<file path="src/rtl/fetch_unit.sv">
// Instruction fetch stage: owns the PC, issues word reads to imem, buffers returned words for the decoder.
// Latency: request accept to inst_valid = memory latency + 1 cycle (response registered into the buffer).
// Backpressure: requests are credit-limited so buffered + in-flight words never exceed FIFO_DEPTH.
//
// Ports:
//   clk, rst_n                         clock, asynchronous active-low reset
//   redirect_valid, redirect_pc        execute-stage redirect (PC load + flush)
//   imem_req_valid/ready/addr          fetch request channel (valid/ready)
//   imem_rsp_valid/data                in-order read response (always accepted)
//   inst_valid/ready, instruction,     decoder-facing buffer head (valid/ready)
//   inst_pc
module fetch_unit #(
  parameter logic [31:0] RESET_PC   = 32'h0000_0000,
  parameter int          FIFO_DEPTH = 2
) (
  input  logic        clk,
  input  logic        rst_n,
  input  logic        redirect_valid,
  input  logic [31:0] redirect_pc,
  output logic        imem_req_valid,
  input  logic        imem_req_ready,
  output logic [31:0] imem_req_addr,
  input  logic        imem_rsp_valid,
  input  logic [31:0] imem_rsp_data,
  output logic        inst_valid,
  input  logic        inst_ready,
  output logic [31:0] instruction,
  output logic [31:0] inst_pc
);

  localparam int CW  = $clog2(FIFO_DEPTH + 1);
  localparam int CW1 = CW + 1;
  localparam int PW  = (FIFO_DEPTH > 1) ? $clog2(FIFO_DEPTH) : 1;

  typedef enum logic [1:0] {
    ST_RESET = 2'd0,
    ST_RUN   = 2'd1,
    ST_DRAIN = 2'd2
  } state_t;

  state_t          state_q;
  logic [31:0]     pc_q,   pc_d;
  logic [CW-1:0]   cnt_q,  cnt_d;
  logic [CW-1:0]   infl_q, infl_d;
  logic [CW-1:0]   drop_q, drop_d;
  logic [PW-1:0]   wptr_q, rptr_q;
  logic [PW-1:0]   aw_q,   ar_q;

  // Instruction buffer: word + the address it was fetched from.
  logic [31:0]     buf_dat_q [FIFO_DEPTH];
  logic [31:0]     buf_pc_q  [FIFO_DEPTH];
  // Addresses of in-flight requests, oldest first; popped by every response,
  // stale or not, so it stays aligned with the in-order memory.
  logic [31:0]     aq_q      [FIFO_DEPTH];

  logic            credit_ok;
  logic            req_acc;
  logic            rsp_acc;
  logic            rsp_drop;
  logic            push;
  logic            pop;
  logic [31:0]     redir_tgt;

  function automatic logic [PW-1:0] ptr_inc(input logic [PW-1:0] p);
    return (p == PW'(FIFO_DEPTH - 1)) ? '0 : p + 1'b1;
  endfunction

  assign redir_tgt = redirect_pc & 32'hFFFF_FFFC;

  // Every in-flight request owns a buffer slot, so the buffer can never overflow.
  assign credit_ok = ({1'b0, cnt_q} + {1'b0, infl_q}) < CW1'(FIFO_DEPTH);

  assign imem_req_valid = (state_q != ST_RESET) && !redirect_valid && credit_ok;
  assign imem_req_addr  = pc_q;

  assign req_acc  = imem_req_valid && imem_req_ready;
  // A response with nothing outstanding is illegal and simply ignored.
  assign rsp_acc  = imem_rsp_valid && (infl_q != '0);
  assign rsp_drop = rsp_acc && (drop_q != '0);
  // On redirect the buffer is flushed, so neither a push nor a pop takes effect.
  assign push     = rsp_acc && !rsp_drop && !redirect_valid;
  assign pop      = inst_valid && inst_ready && !redirect_valid;

  assign inst_valid  = (cnt_q != '0);
  assign instruction = inst_valid ? buf_dat_q[rptr_q] : 32'h0;
  assign inst_pc     = inst_valid ? buf_pc_q[rptr_q]  : 32'h0;

  always_comb begin
    pc_d   = pc_q;
    infl_d = infl_q + CW'(req_acc) - CW'(rsp_acc);
    cnt_d  = cnt_q + CW'(push) - CW'(pop);
    drop_d = drop_q - CW'(rsp_drop);
    if (req_acc) begin
      pc_d = pc_q + 32'd4;
    end
    if (redirect_valid) begin
      pc_d   = redir_tgt;
      cnt_d  = '0;
      // Everything still outstanding after this cycle's response is stale.
      drop_d = infl_d;
    end
  end

  always_ff @(posedge clk or negedge rst_n) begin
    if (!rst_n) begin
      state_q <= ST_RESET;
      pc_q    <= RESET_PC;
      cnt_q   <= '0;
      infl_q  <= '0;
      drop_q  <= '0;
      wptr_q  <= '0;
      rptr_q  <= '0;
      aw_q    <= '0;
      ar_q    <= '0;
      for (int i = 0; i < FIFO_DEPTH; i++) begin
        buf_dat_q[i] <= 32'h0;
        buf_pc_q[i]  <= 32'h0;
        aq_q[i]      <= 32'h0;
      end
    end else begin
      pc_q   <= pc_d;
      cnt_q  <= cnt_d;
      infl_q <= infl_d;
      drop_q <= drop_d;

      if (req_acc) begin
        aq_q[aw_q] <= pc_q;
        aw_q       <= ptr_inc(aw_q);
      end
      if (rsp_acc) begin
        ar_q <= ptr_inc(ar_q);
      end

      if (redirect_valid) begin
        wptr_q <= '0;
        rptr_q <= '0;
      end else begin
        if (push) begin
          buf_dat_q[wptr_q] <= imem_rsp_data;
          buf_pc_q[wptr_q]  <= aq_q[ar_q];
          wptr_q            <= ptr_inc(wptr_q);
        end
        if (pop) begin
          rptr_q <= ptr_inc(rptr_q);
        end
      end

      case (state_q)
        ST_RESET: state_q <= ST_RUN;
        ST_RUN: begin
          if (redirect_valid && (drop_d != '0)) begin
            state_q <= ST_DRAIN;
          end
        end
        ST_DRAIN: begin
          if (drop_d == '0) begin
            state_q <= ST_RUN;
          end
        end
        default: state_q <= ST_RESET;
      endcase
    end
  end

endmodule

</file>
<file path="config.mk">
export PLATFORM = ihp-sg13g2
export DESIGN_NAME = fetch_unit
export DESIGN_NICKNAME = d
export VERILOG_FILES = /design/src/rtl/fetch_unit.sv
export SDC_FILE = /design/constraint.sdc
export NUM_CORES = 1
export LEC_CHECK = 0
export ABC_AREA = 1
export ABC_CLOCK_PERIOD_IN_PS = 6900
export BUFFER_PORTS_ARGS = -buffer_cell sg13g2_buf_2
export CAP_MARGIN = 0
export CORE_MARGIN = 24
export CORE_UTILIZATION = 61
export CTS_BUF_LIST = sg13g2_buf_4 sg13g2_buf_8 sg13g2_buf_16
export DETAILED_ROUTE_END_ITERATION = 8
export HOLD_SLACK_MARGIN = 0.12
export PLACE_DENSITY_LB_ADDON = 0.25
export SLEW_MARGIN = 0
export SYNTH_ARGS = -nofsm -noshare
export SYNTH_HDL_FRONTEND = slang
export SYNTH_SLANG_ARGS = --single-unit
</file>
<file path="constraint.sdc">
create_clock -name clk -period 6.9 [get_ports clk]
set_input_delay 1.38 -clock clk [delete_from_list [all_inputs] [get_ports clk]]
set_output_delay 1.38 -clock clk [all_outputs]
set_load 0.01 [all_outputs]
</file>
==> summary.md, run 1 <==
| Metric | Value |
|---|---|
| Status | `finished clean` |
| Share of layout cells above drive strength 1 | `0.155` |
| First-pass GRT wire length | `56900 um` |
| Detailed-route DRC error count | `0` |
| Leak | `629 nW` |
| Final Util | `0.751` |
| Die Y | `224 um` |
| Period minus WS final | `between 3000 and 4000 ps` |
| HPWL after DPL | `around 28000 um` |
| Worst-Skew Late Latency | `a little under 300 ps` |
| Worst Path Buf+Inv | `3` |
| Worst Max-Slew Pin Slew | `between 400 and 500 ps` |
| Simple-gate share of the synthesized area | `0.106` |
| Initial Util | `0.633` |
| Root Driver | `buf_8` |
| Largest area contributor in the netlist | `dfrbpq_1` |
| TritonCTS buffer count | `38` |
| Kind of critical path | `in2out` |
| Pre-CTS worst setup slack | `about 3600 ps` |
| Fillcell total | `around 1.3k` |
| Startpoint Class | `primary input` |
| Initial antenna violation count | `0` |
| Final setup viols | `0` |
| Total routed wirelength | `approximately 37000 um` |
| Seq. cell area | `between 10000 and 15000 um^2` |
| First DRT Iteration DRCs | `about 380` |
| Pwr Total | `4.91 mW` |
| Vias per cell | `around 6.0` |
| Most frequent cell after synthesis | `dfrbpq_1` |
| Num ports | `~170` |
| CTS tree | `done` |
| Cell area after synthesis | `between 15000 and 20000 um^2` |
| CTS resizes | `0` |
| CTS max path bufs | `3` |
| Die Wd | `around 220 um` |
| Final period utilization | `0.474` |
| Main flop type after synthesis | `dfrbpq_1` |
| WHS | `approximately 290 ps` |
| Final Hold Fails | `0` |
| Final setup margin | `approximately 3600 ps` |
| F_max | `between 300 and 400 MHz` |
| Peak supply drop | `between 2 and 2.5 mV` |
| Xor/xnor share of the synthesized area | `0.00919` |
| Clk sinks | `between 200 and 250` |
| Unrepaired setup endpoints after global routing | `no` |
| Post-synth top area share | `0.584` |
| Total grt overflow | `0` |
| Synth unique cells | `25` |
| Worst-path cell chain | `buf_2 > inv_1 > nand2_1 > nor3_1 > buf_2` |
| Slew HR | `0.813` |
| H-Tree Depth | `3` |
| Max-fanout violation count | `0` |
| Yosys reg bits | `approximately 230` |
| Setup crit end kind | `output port` |
| Worst Hold Class | `reg2reg` |
| Total GRT Usage | `0.0944` |
| Port bufs | `approximately 160` |
| Slew Viols, Final | `0` |
| DRT Pass-1 Iters | `7` |
| Core area | `approximately 30000 um^2` |
| Via count | `8371` |
| Power Density | `~220 nW/um^2` |
| Avg Inst Size Synth | `~17 um^2` |
| Synthesis-to-layout area growth | `18.6%` |
| Mux contribution to synthesized area | `0.0574` |
| Area occupied by multi-input gates | `6470 um^2` |
| Well Taps | `0` |
| WP data required | `5520 ps` |
| Cells after synthesis | `between 1k and 1.5k` |
| Remaining antenna violation count after routing | `0` |
| Vias in the first global route | `8528` |
| Die area | `50300 um^2` |
| Worst EP arrival | `1890 ps` |
| Sequential area share after synthesis | `0.584` |
| Yosys warning count | `1` |
| Cell family with most CP delay | `buffers and inverters` |
| Post-synth top cells | `dfrbpq_1 (226), o21ai_1 (210), nand2_1 (168)` |
| Hold buffer count at cts | `0` |
| Skew final | `7.08 ps` |
| Main combinational cell family by area after synthesis | `compound AO/OA/AOI/OAI gates` |
| Final nets | `1453` |
| Maxcap violations | `0` |
| Compound-cell area share of the yosys netlist | `0.168` |
| Largest net degree at the start of global routing | `9` |
| Diode count | `0` |
| WL per Instance | `approximately 27 um` |
| Row cnt | `45` |
| Slowest stage delay, CP | `around 160 ps` |
| Setup total negative slack | `0 ps` |
| Most area-consuming cells after synthesis | `dfrbpq_1 (58%), o21ai_1 (10%), nand2_1 (6.4%)` |
| CP max stage cell | `nor3_1` |
| CP max FO | `4` |
| Clk slew on worst S/H paths | `20 ps` |
| GP Congestion | `0.559` |
| Postcts setup bufs | `0` |
| Most used cell, CP | `buf_2` |
[where the power goes]
group          total (mW)  switching (mW)  internal, mW
clock network        1.17           0.381         0.789
logic                1.01           0.575         0.438
registers            2.73           0.186          2.54
[path summary, 6_finish.rpt]
path                             startpoint                 to  slack, ps  cells after the start
max in group asynchronous             rst_n       buf_pc_q[22]       4080                      8
max                          redirect_valid     imem_req_valid       3630                      5
min in group asynchronous             rst_n      buf_dat_q[27]       1310                      1
min reg2reg                        aq_q[49]           aq_q[49]        290                      2
max reg2reg                imem_req_addr[2]  imem_req_addr[31]       3660                     14
min                                aq_q[49]           aq_q[49]        290                      2
[kinds of logic (layout without fill, tap and decap cells)]
family,count (synthesis),count (layout)
buf+inv,225,479
mux,60,60
xor+xnor,12,12
simple gates,259,259
compound gates,345,345
flops,226,226
other cells,1,4
[worst min-delay path, delay by kind of cell (launching register included)]
| kind | cells | cell delay, ps |
|---|---|---|
| compound gates | 1 | 40 |
| flops | 1 | 170 |
| simple gates | 1 | 40 |
[per-layer routing]
| layer | up-vias | wire, um | GRT usage |
|---|---|---|---|
| Metal1 | 4431 | - | - |
| Metal2 | 3795 | 19300 | 0.232 |
| Metal3 | 145 | 16900 | 0.153 |
| Metal4 | 0 | 639 | 0.000430 |
| Metal5 | - | 0 | 0 |
[metrics by stage]
step / std cells / instance area (um^2)
after floorplan: 1131 / 19000
after global placement: 1343 / 20800
after detailed placement: 1343 / 20800
after CTS: 1385 / 22500
after global routing: 1385 / 22500
final: 1385 / 22500
[cells in the final DEF (no fill, tap or decap), types with 4 or more instances in the layout]
cell type and instances:
dfrbpq_1 226, o21ai_1 210, nand2_1 168, buf_2 161, inv_1 135, buf_1 135
a21oi_1 104, mux2_1 60, nor2_1 46, buf_16 33, a22oi_1 29, nand3_1 21
xnor2_1 11, buf_8 9, inv_2 6, nor3_1 5, nand2b_1 5, nor3_2 5
nand4_1 5, tielo 4
[state kept, by name (all words and copies together), names as in the netlist]
register / cells
drop_q: 2
aw_q: 1
infl_q: 2
state_q: 2
wptr_q: 1
rptr_q: 1
cnt_q: 2
aq_q: 60
imem_req_addr: 30
ar_q: 1
buf_dat_q: 64
buf_pc_q: 60
[area by class of cell]
cell class                 count  area share
timing repair buffer         296       0.108
tie                            4     0.00129
sequential                   226       0.492
clock buffer                  42      0.0760
multi-input combinational    676       0.287
inverter                     141      0.0346
(Power assumes the default switching activity.)
==> run 2, diff against run 1 <==
Settings changed: ABC_CLOCK_PERIOD_IN_PS 6900 to 3300, CORE_UTILIZATION 61 to 57.
Clock period 6.9 ns to 3.3 ns, I/O delays scaled along.
==> summary.md, run 2 (synthesized netlist as in run 1, its figures left out) <==
| Metric | Value |
|---|---|
| Die Y | `230 um (+2.7%)` |
| Final Util | `0.698 (-0.0531)` |
| Max-fanout violation count | `0 (unchanged)` |
| Clk sinks | `226 (unchanged)` |
| Remaining antenna violation count after routing | `0 (unchanged)` |
| Port bufs | `161 (unchanged)` |
| CTS tree | `done` |
| Postcts setup bufs | `0 (unchanged)` |
| WP data required | `3450 ps (-2070 ps)` |
| Largest regs | `buf_dat_q: 64 flops, aq_q: 60 flops, buf_pc_q: 60 flops` |
| TritonCTS buffer count | `38 (unchanged)` |
| WL per Instance | `26.0 um (-2.0%)` |
| Worst Hold Class | `reg2reg` |
| Peak supply drop | `5.53 mV (+140%)` |
| Core area | `32300 um^2 (+7.9%)` |
| Final setup margin | `381 ps (-3250 ps)` |
| CP max FO | `5 (+1)` |
| Worst EP arrival | `3070 ps (+1180 ps)` |
| Total grt overflow | `0 (unchanged)` |
| Most common cell after layout, fill and taps aside | `dfrbpq_1` |
| Period minus WS final | `2920 ps` |
| Setup total negative slack | `0 ps (unchanged)` |
| Setup crit end kind | `register` |
| Slew Viols, Final | `0 (unchanged)` |
| F_max | `roughly 340 MHz` |
| Detailed-route DRC error count | `0 (unchanged)` |
| Leak | `769 nW (+22%)` |
| Well Taps | `0 (unchanged)` |
| Final setup viols | `0 (unchanged)` |
| Total GRT Usage | `0.0901 (-0.00432)` |
| Commonest cells after routing, fill and taps aside | `dfrbpq_1 (226), o21ai_1 (210), nand2_1 (168), buf_2 (165), buf_1 (137)` |
| Initial antenna violation count | `0 (unchanged)` |
| Status | `finished clean` |
| GP Congestion | `0.561 (+0.30%)` |
| Die area | `53100 um^2 (+5.5%)` |
| CTS max path bufs | `3 (unchanged)` |
| Max reg flops | `64 (unchanged)` |
| Via count | `8280 (-1.1%)` |
| Fillcell total | `1485 (+18%)` |
| Startpoint Class | `register` |
| Final nets | `1459 (+0.41%)` |
| Final Hold Fails | `0 (unchanged)` |
| Final period utilization | `0.885` |
| Pwr Total | `10.2 mW (+110%)` |
| Total routed wirelength | `36200 um (-1.6%)` |
| Largest net degree at the start of global routing | `9 (unchanged)` |
| Vias per cell | `5.95 (-1.5%)` |
| Num ports | `168 (unchanged)` |
| Placed Instances | `1349 (+0.45%)` |
| Maxcap violations | `0 (unchanged)` |
| Largest Register | `buf_dat_q` |
| Pre-CTS worst setup slack | `460 ps (-3150 ps)` |
| Worst-Skew Late Latency | `290 ps (about the same)` |
| Power Density | `454 nW/um^2 (+110%)` |
| Kind of critical path | `reg2reg` |
| CTS resizes | `0 (unchanged)` |
| Vias in the first global route | `8727 (+2.3%)` |
| First-pass GRT wire length | `56200 um (-1.3%)` |
| Area occupied by multi-input gates | `6470 um^2 (unchanged)` |
| Share of layout cells above drive strength 1 | `0.157 (+0.00221)` |
| Slew HR | `0.866 (+0.0529)` |
| H-Tree Depth | `3 (unchanged)` |
| Initial Util | `0.587 (-0.0461)` |
| Seq. cell area | `11100 um^2 (unchanged)` |
| Root Driver | `buf_8` |
| Row cnt | `47 (+4.4%)` |
| Die Wd | `230 um (+2.7%)` |
| Hold buffer count at cts | `0 (unchanged)` |
| Worst Max-Slew Pin Slew | `336 ps (-133 ps)` |
| HPWL after DPL | `28300 um (+0.39%)` |
| DRT Pass-1 Iters | `4 (-3)` |
| First DRT Iteration DRCs | `408 (+6.5%)` |
| Clk slew on worst S/H paths | `20 ps (about the same)` |
| Skew final | `6.06 ps (-1.02 ps)` |
| Diode count | `0 (unchanged)` |
| Synthesis-to-layout area growth | `18.9%` |
| Unrepaired setup endpoints after global routing | `no` |
| Cell Count, Final, Fillers Out | `1391 (+0.43%)` |
[run 2: final timing paths]
check / slack [ps] / from / end / depth (start not counted)
worst max-delay path: 380 / imem_req_addr[2] / imem_req_addr[28] / 14
worst min-delay path: 290 / aq_q[27] / aq_q[27] / 2
worst max register to register: 380 / imem_req_addr[2] / imem_req_addr[28] / 14
worst min register to register: 290 / aq_q[27] / aq_q[27] / 2
max in group asynchronous: 1790 / rst_n / buf_pc_q[20] / 5
min in group asynchronous: 610 / rst_n / buf_dat_q[24] / 1
[run 2: critical path, cell delays in order, from the launching register on]
cell and delay [ps]:
dfrbpq_1 210, nand3_1 210, nor3_2 170, nand4_1 290, nor3_2 210, nand4_1 120, buf_1 140, nor3_2 150
nand4_1 280, nor3_2 200, nand4_1 290, nor3_2 200, nand2_2 100, xnor2_1 110, o21ai_1 80
[run 2: metal layers]
metal   wire, um  global-route usage  share of wire
Metal2     18500               0.216           0.51
Metal3     17000               0.151           0.47
Metal4       619            0.000501          0.017
Metal5         0                   0              0
[run 2: metrics by stage]
| stage | instance area, um^2 | hold WS [ps] |
|---|---|---|
| after global placement | 20800 | 277 |
| final | 22500 | 285 |
| after global routing | 22500 | 298 |
| after floorplan | 19000 | 267 |
| after CTS | 22500 | 289 |
| after detailed placement | 20800 | 281 |
[run 2: final cells by class]
cell class | count | share of cell area
Inverter | 141 | 0.0345
Tie cell | 4 | 0.00129
Multi-Input combinational cell | 676 | 0.287
Sequential cell | 226 | 0.491
Clock buffer | 42 | 0.0758
Timing Repair Buffer | 302 | 0.110
[run 2: power breakdown]
part           internal (mW)  total (mW)  switching (mW)
Clock                   1.65        2.44           0.789
Combinational          0.918        2.12            1.20
Sequential              5.31        5.69           0.379
Total                   7.88        10.2            2.37
==> run 3, diff against run 2 <==
Settings changed: ABC_CLOCK_PERIOD_IN_PS 3300 to 3400, CORE_UTILIZATION 57 to 61.
Clock period 3.3 ns to 3.4 ns, I/O delays scaled along.
==> summary.md, run 3 (synthesized netlist as in run 1, its figures left out) <==
| Metric | Value |
|---|---|
| Status | `finished clean` |
| Detailed-route DRC error count | `0 (unchanged)` |
| F_max | `338 MHz (-1.5%)` |
| Period minus WS final | `2960 ps (+43.5 ps)` |
| Diode count | `0 (unchanged)` |
| Sequential Power Share | `0.555 (about the same)` |
| Net switching power | `2.32 mW (-2.1%)` |
| CTS tree | `done` |
| HPWL after DPL | `28200 um (-0.24%)` |
| Metal3 Usage GRT | `0.160 (+0.00921)` |
| GP Congestion | `0.568 (+1.3%)` |
| Startpoint Class | `register` |
| WL per Instance | `26.2 um (+0.77%)` |
| WHS | `286 ps (+0.379 ps)` |
| Int Pwr | `7.65 mW (-2.9%)` |
| Core area | `30000 um^2 (-7.3%)` |
| Largest Register | `buf_dat_q` |
| Vias in the first global route | `8599 (-1.5%)` |
| First DRT Iteration DRCs | `473 (+16%)` |
| Final setup viols | `0 (unchanged)` |
| Initial antenna violation count | `0 (unchanged)` |
| Hold buffer count at cts | `0 (unchanged)` |
| Worst Path Buf+Inv | `1 (unchanged)` |
| DRT Pass-1 Iters | `5 (+1)` |
| Root Driver | `buf_8` |
| Pwr Total | `9.96 mW (-2.8%)` |
| Final Hold Fails | `0 (unchanged)` |
| Kind of critical path | `reg2reg` |
| Port bufs | `161 (unchanged)` |
| Worst Max-Slew Pin Slew | `475 ps (+138 ps)` |
| Vias per cell | `6.03 (+1.2%)` |
| WP data required | `3560 ps (+110 ps)` |
| Global-route Metal2 utilization | `0.221 (+0.00551)` |
| Die Y | `224 um (-2.6%)` |
| Total grt overflow | `0 (unchanged)` |
| Peak supply drop | `5.79 mV (+4.8%)` |
| Via count | `8371 (+1.1%)` |
| Final nets | `1457 (-0.14%)` |
| Postcts setup bufs | `0 (unchanged)` |
| Largest regs | `buf_dat_q: 64 flops, aq_q: 60 flops, buf_pc_q: 60 flops` |
| Clk slew on worst S/H paths | `20 ps (about the same)` |
| Synthesis-to-layout area growth | `18.8% (about the same)` |
| Busiest grt layer | `Metal2` |
| Power Density | `442 nW/um^2 (-2.7%)` |
| CP max stage cell | `nand4_1` |
| Leak | `636 nW (-17%)` |
| Maxcap violations | `0 (unchanged)` |
| Max-fanout violation count | `0 (unchanged)` |
| Most used cell, CP | `nor3_2` |
| Slew Viols, Final | `0 (unchanged)` |
| Setup total negative slack | `0 ps (unchanged)` |
| Placed Instances | `1347 (-0.15%)` |
| Worst EP arrival | `3120 ps (+50 ps)` |
| Unrepaired setup endpoints after global routing | `no` |
| Initial Util | `0.633 (+0.0461)` |
| Clk pwr share | `0.238 (about the same)` |
| Worst-path cell chain | `nand3_1 > nor3_2 > nand4_1 > nor3_2 > nand4_1 > nor3_2 > nand4_1 > nor3_2 > nand4_1 > buf_1 > nor3_2 > nand2_2 > nor2_1 > nor2_1 > o21ai_1` |
| Worst-Skew Late Latency | `290 ps (about the same)` |
| CTS resizes | `0 (unchanged)` |
| Num ports | `168 (unchanged)` |
| Max reg flops | `64 (unchanged)` |
| Slew HR | `0.811 (-0.0551)` |
| H-Tree Depth | `3 (unchanged)` |
| Total routed wirelength | `36400 um (+0.63%)` |
| Skew final | `8.65 ps (+2.59 ps)` |
| Gate power share | `0.207 (about the same)` |
| First-pass GRT wire length | `56700 um (+0.92%)` |
| Row cnt | `45 (-4.3%)` |
| Largest net degree at the start of global routing | `9 (unchanged)` |
| CTS max path bufs | `3 (unchanged)` |
| Setup crit end kind | `register` |
| Most common cell after layout, fill and taps aside | `dfrbpq_1` |
| Slowest stage delay, CP | `320 ps (+30 ps)` |
| Cell family with most CP delay | `simple AND/OR/NAND/NOR gates` |
| Share of layout cells above drive strength 1 | `0.156 (-0.00193)` |
| Die Wd | `224 um (-2.6%)` |
| Well Taps | `0 (unchanged)` |
| Remaining antenna violation count after routing | `0 (unchanged)` |
| TritonCTS buffer count | `38 (unchanged)` |
| Final period utilization | `0.871 (-0.0132)` |
| GR Util Metal4 | `0.000860 (+0.000359)` |
| Cell Count, Final, Fillers Out | `1389 (-0.14%)` |
| Clk sinks | `226 (unchanged)` |
| Total GRT Usage | `0.0940 (+0.00392)` |
| CP max FO | `5 (unchanged)` |
| Fillcell total | `1228 (-17%)` |
| Die area | `50300 um^2 (-5.2%)` |
| Net Sw Frac | `0.233 (+0.00147)` |
| Worst Hold Class | `reg2reg` |
| Commonest cells after routing, fill and taps aside | `dfrbpq_1 (226), o21ai_1 (210), nand2_1 (168), buf_2 (162), buf_1 (138)` |
## run 3: cell types whose count changed in the layout (fill, tap and decap cells not counted), sizes merged
cell,change
buf,-2
## run 3: cell type report
| type | instances | area (um^2) | share of cell area |
|---|---|---|---|
| timing repair buffer | 300 | 2470 | 0.110 |
| multi-input combinational | 676 | 6470 | 0.287 |
| clock buffer | 42 | 1710 | 0.0759 |
| sequential | 226 | 11100 | 0.492 |
| inverter | 141 | 778 | 0.0346 |
| tie | 4 | 29.0 | 0.00129 |
## run 3: path summary, 6_finish.rpt
kind	slack, ps	cells past startpoint	startpoint	to
worst max-delay path	440	15	imem_req_addr[2]	imem_req_addr[29]
worst min-delay path	290	2	aq_q[40]	aq_q[40]
worst max register to register	440	15	imem_req_addr[2]	imem_req_addr[29]
worst min register to register	290	2	aq_q[40]	aq_q[40]
max in group asynchronous	1890	5	rst_n	buf_dat_q[1]
min in group asynchronous	790	2	rst_n	buf_dat_q[28]
## run 3: metal layers
metal	vias to the layer above	wire length, um
Metal5	-	0
Metal4	0	910
Metal3	160	17200
Metal2	3791	18300
Metal1	4420	-
## run 3: power groups by stage
stage	Sequential (mW)	Clock (mW)	Combinational, mW
6_report	5.53	2.37	2.06
5_1_grt	5.61	2.46	2.31
4_1_cts	5.53	2.38	2.08
3_5_place_dp	5.55	0	2.05
3_3_place_gp	5.51	0	1.98
2_1_floorplan	5.44	0	1.37
## run 3: stage by stage
stage / setup slack, ps / area (um^2) / utilization
final: 437 / 22500 / 0.752
after global routing: 113 / 22500 / 0.752
after CTS: 460 / 22500 / 0.752
after detailed placement: 463 / 20800 / 0.695
after global placement: 640 / 20800 / 0.695
after floorplan: 1120 / 19000 / -
## run 3: worst register-to-register path, stage delays in order (launching register included)
cell and delay, ps:
dfrbpq_1 220, nand3_1 200, nor3_2 170, nand4_1 270
nor3_2 210, nand4_1 290, nor3_2 210, nand4_1 320
nor3_2 200, nand4_1 140, buf_1 150, nor3_2 160
nand2_2 100, nor2_1 80, nor2_1 50, o21ai_1 80
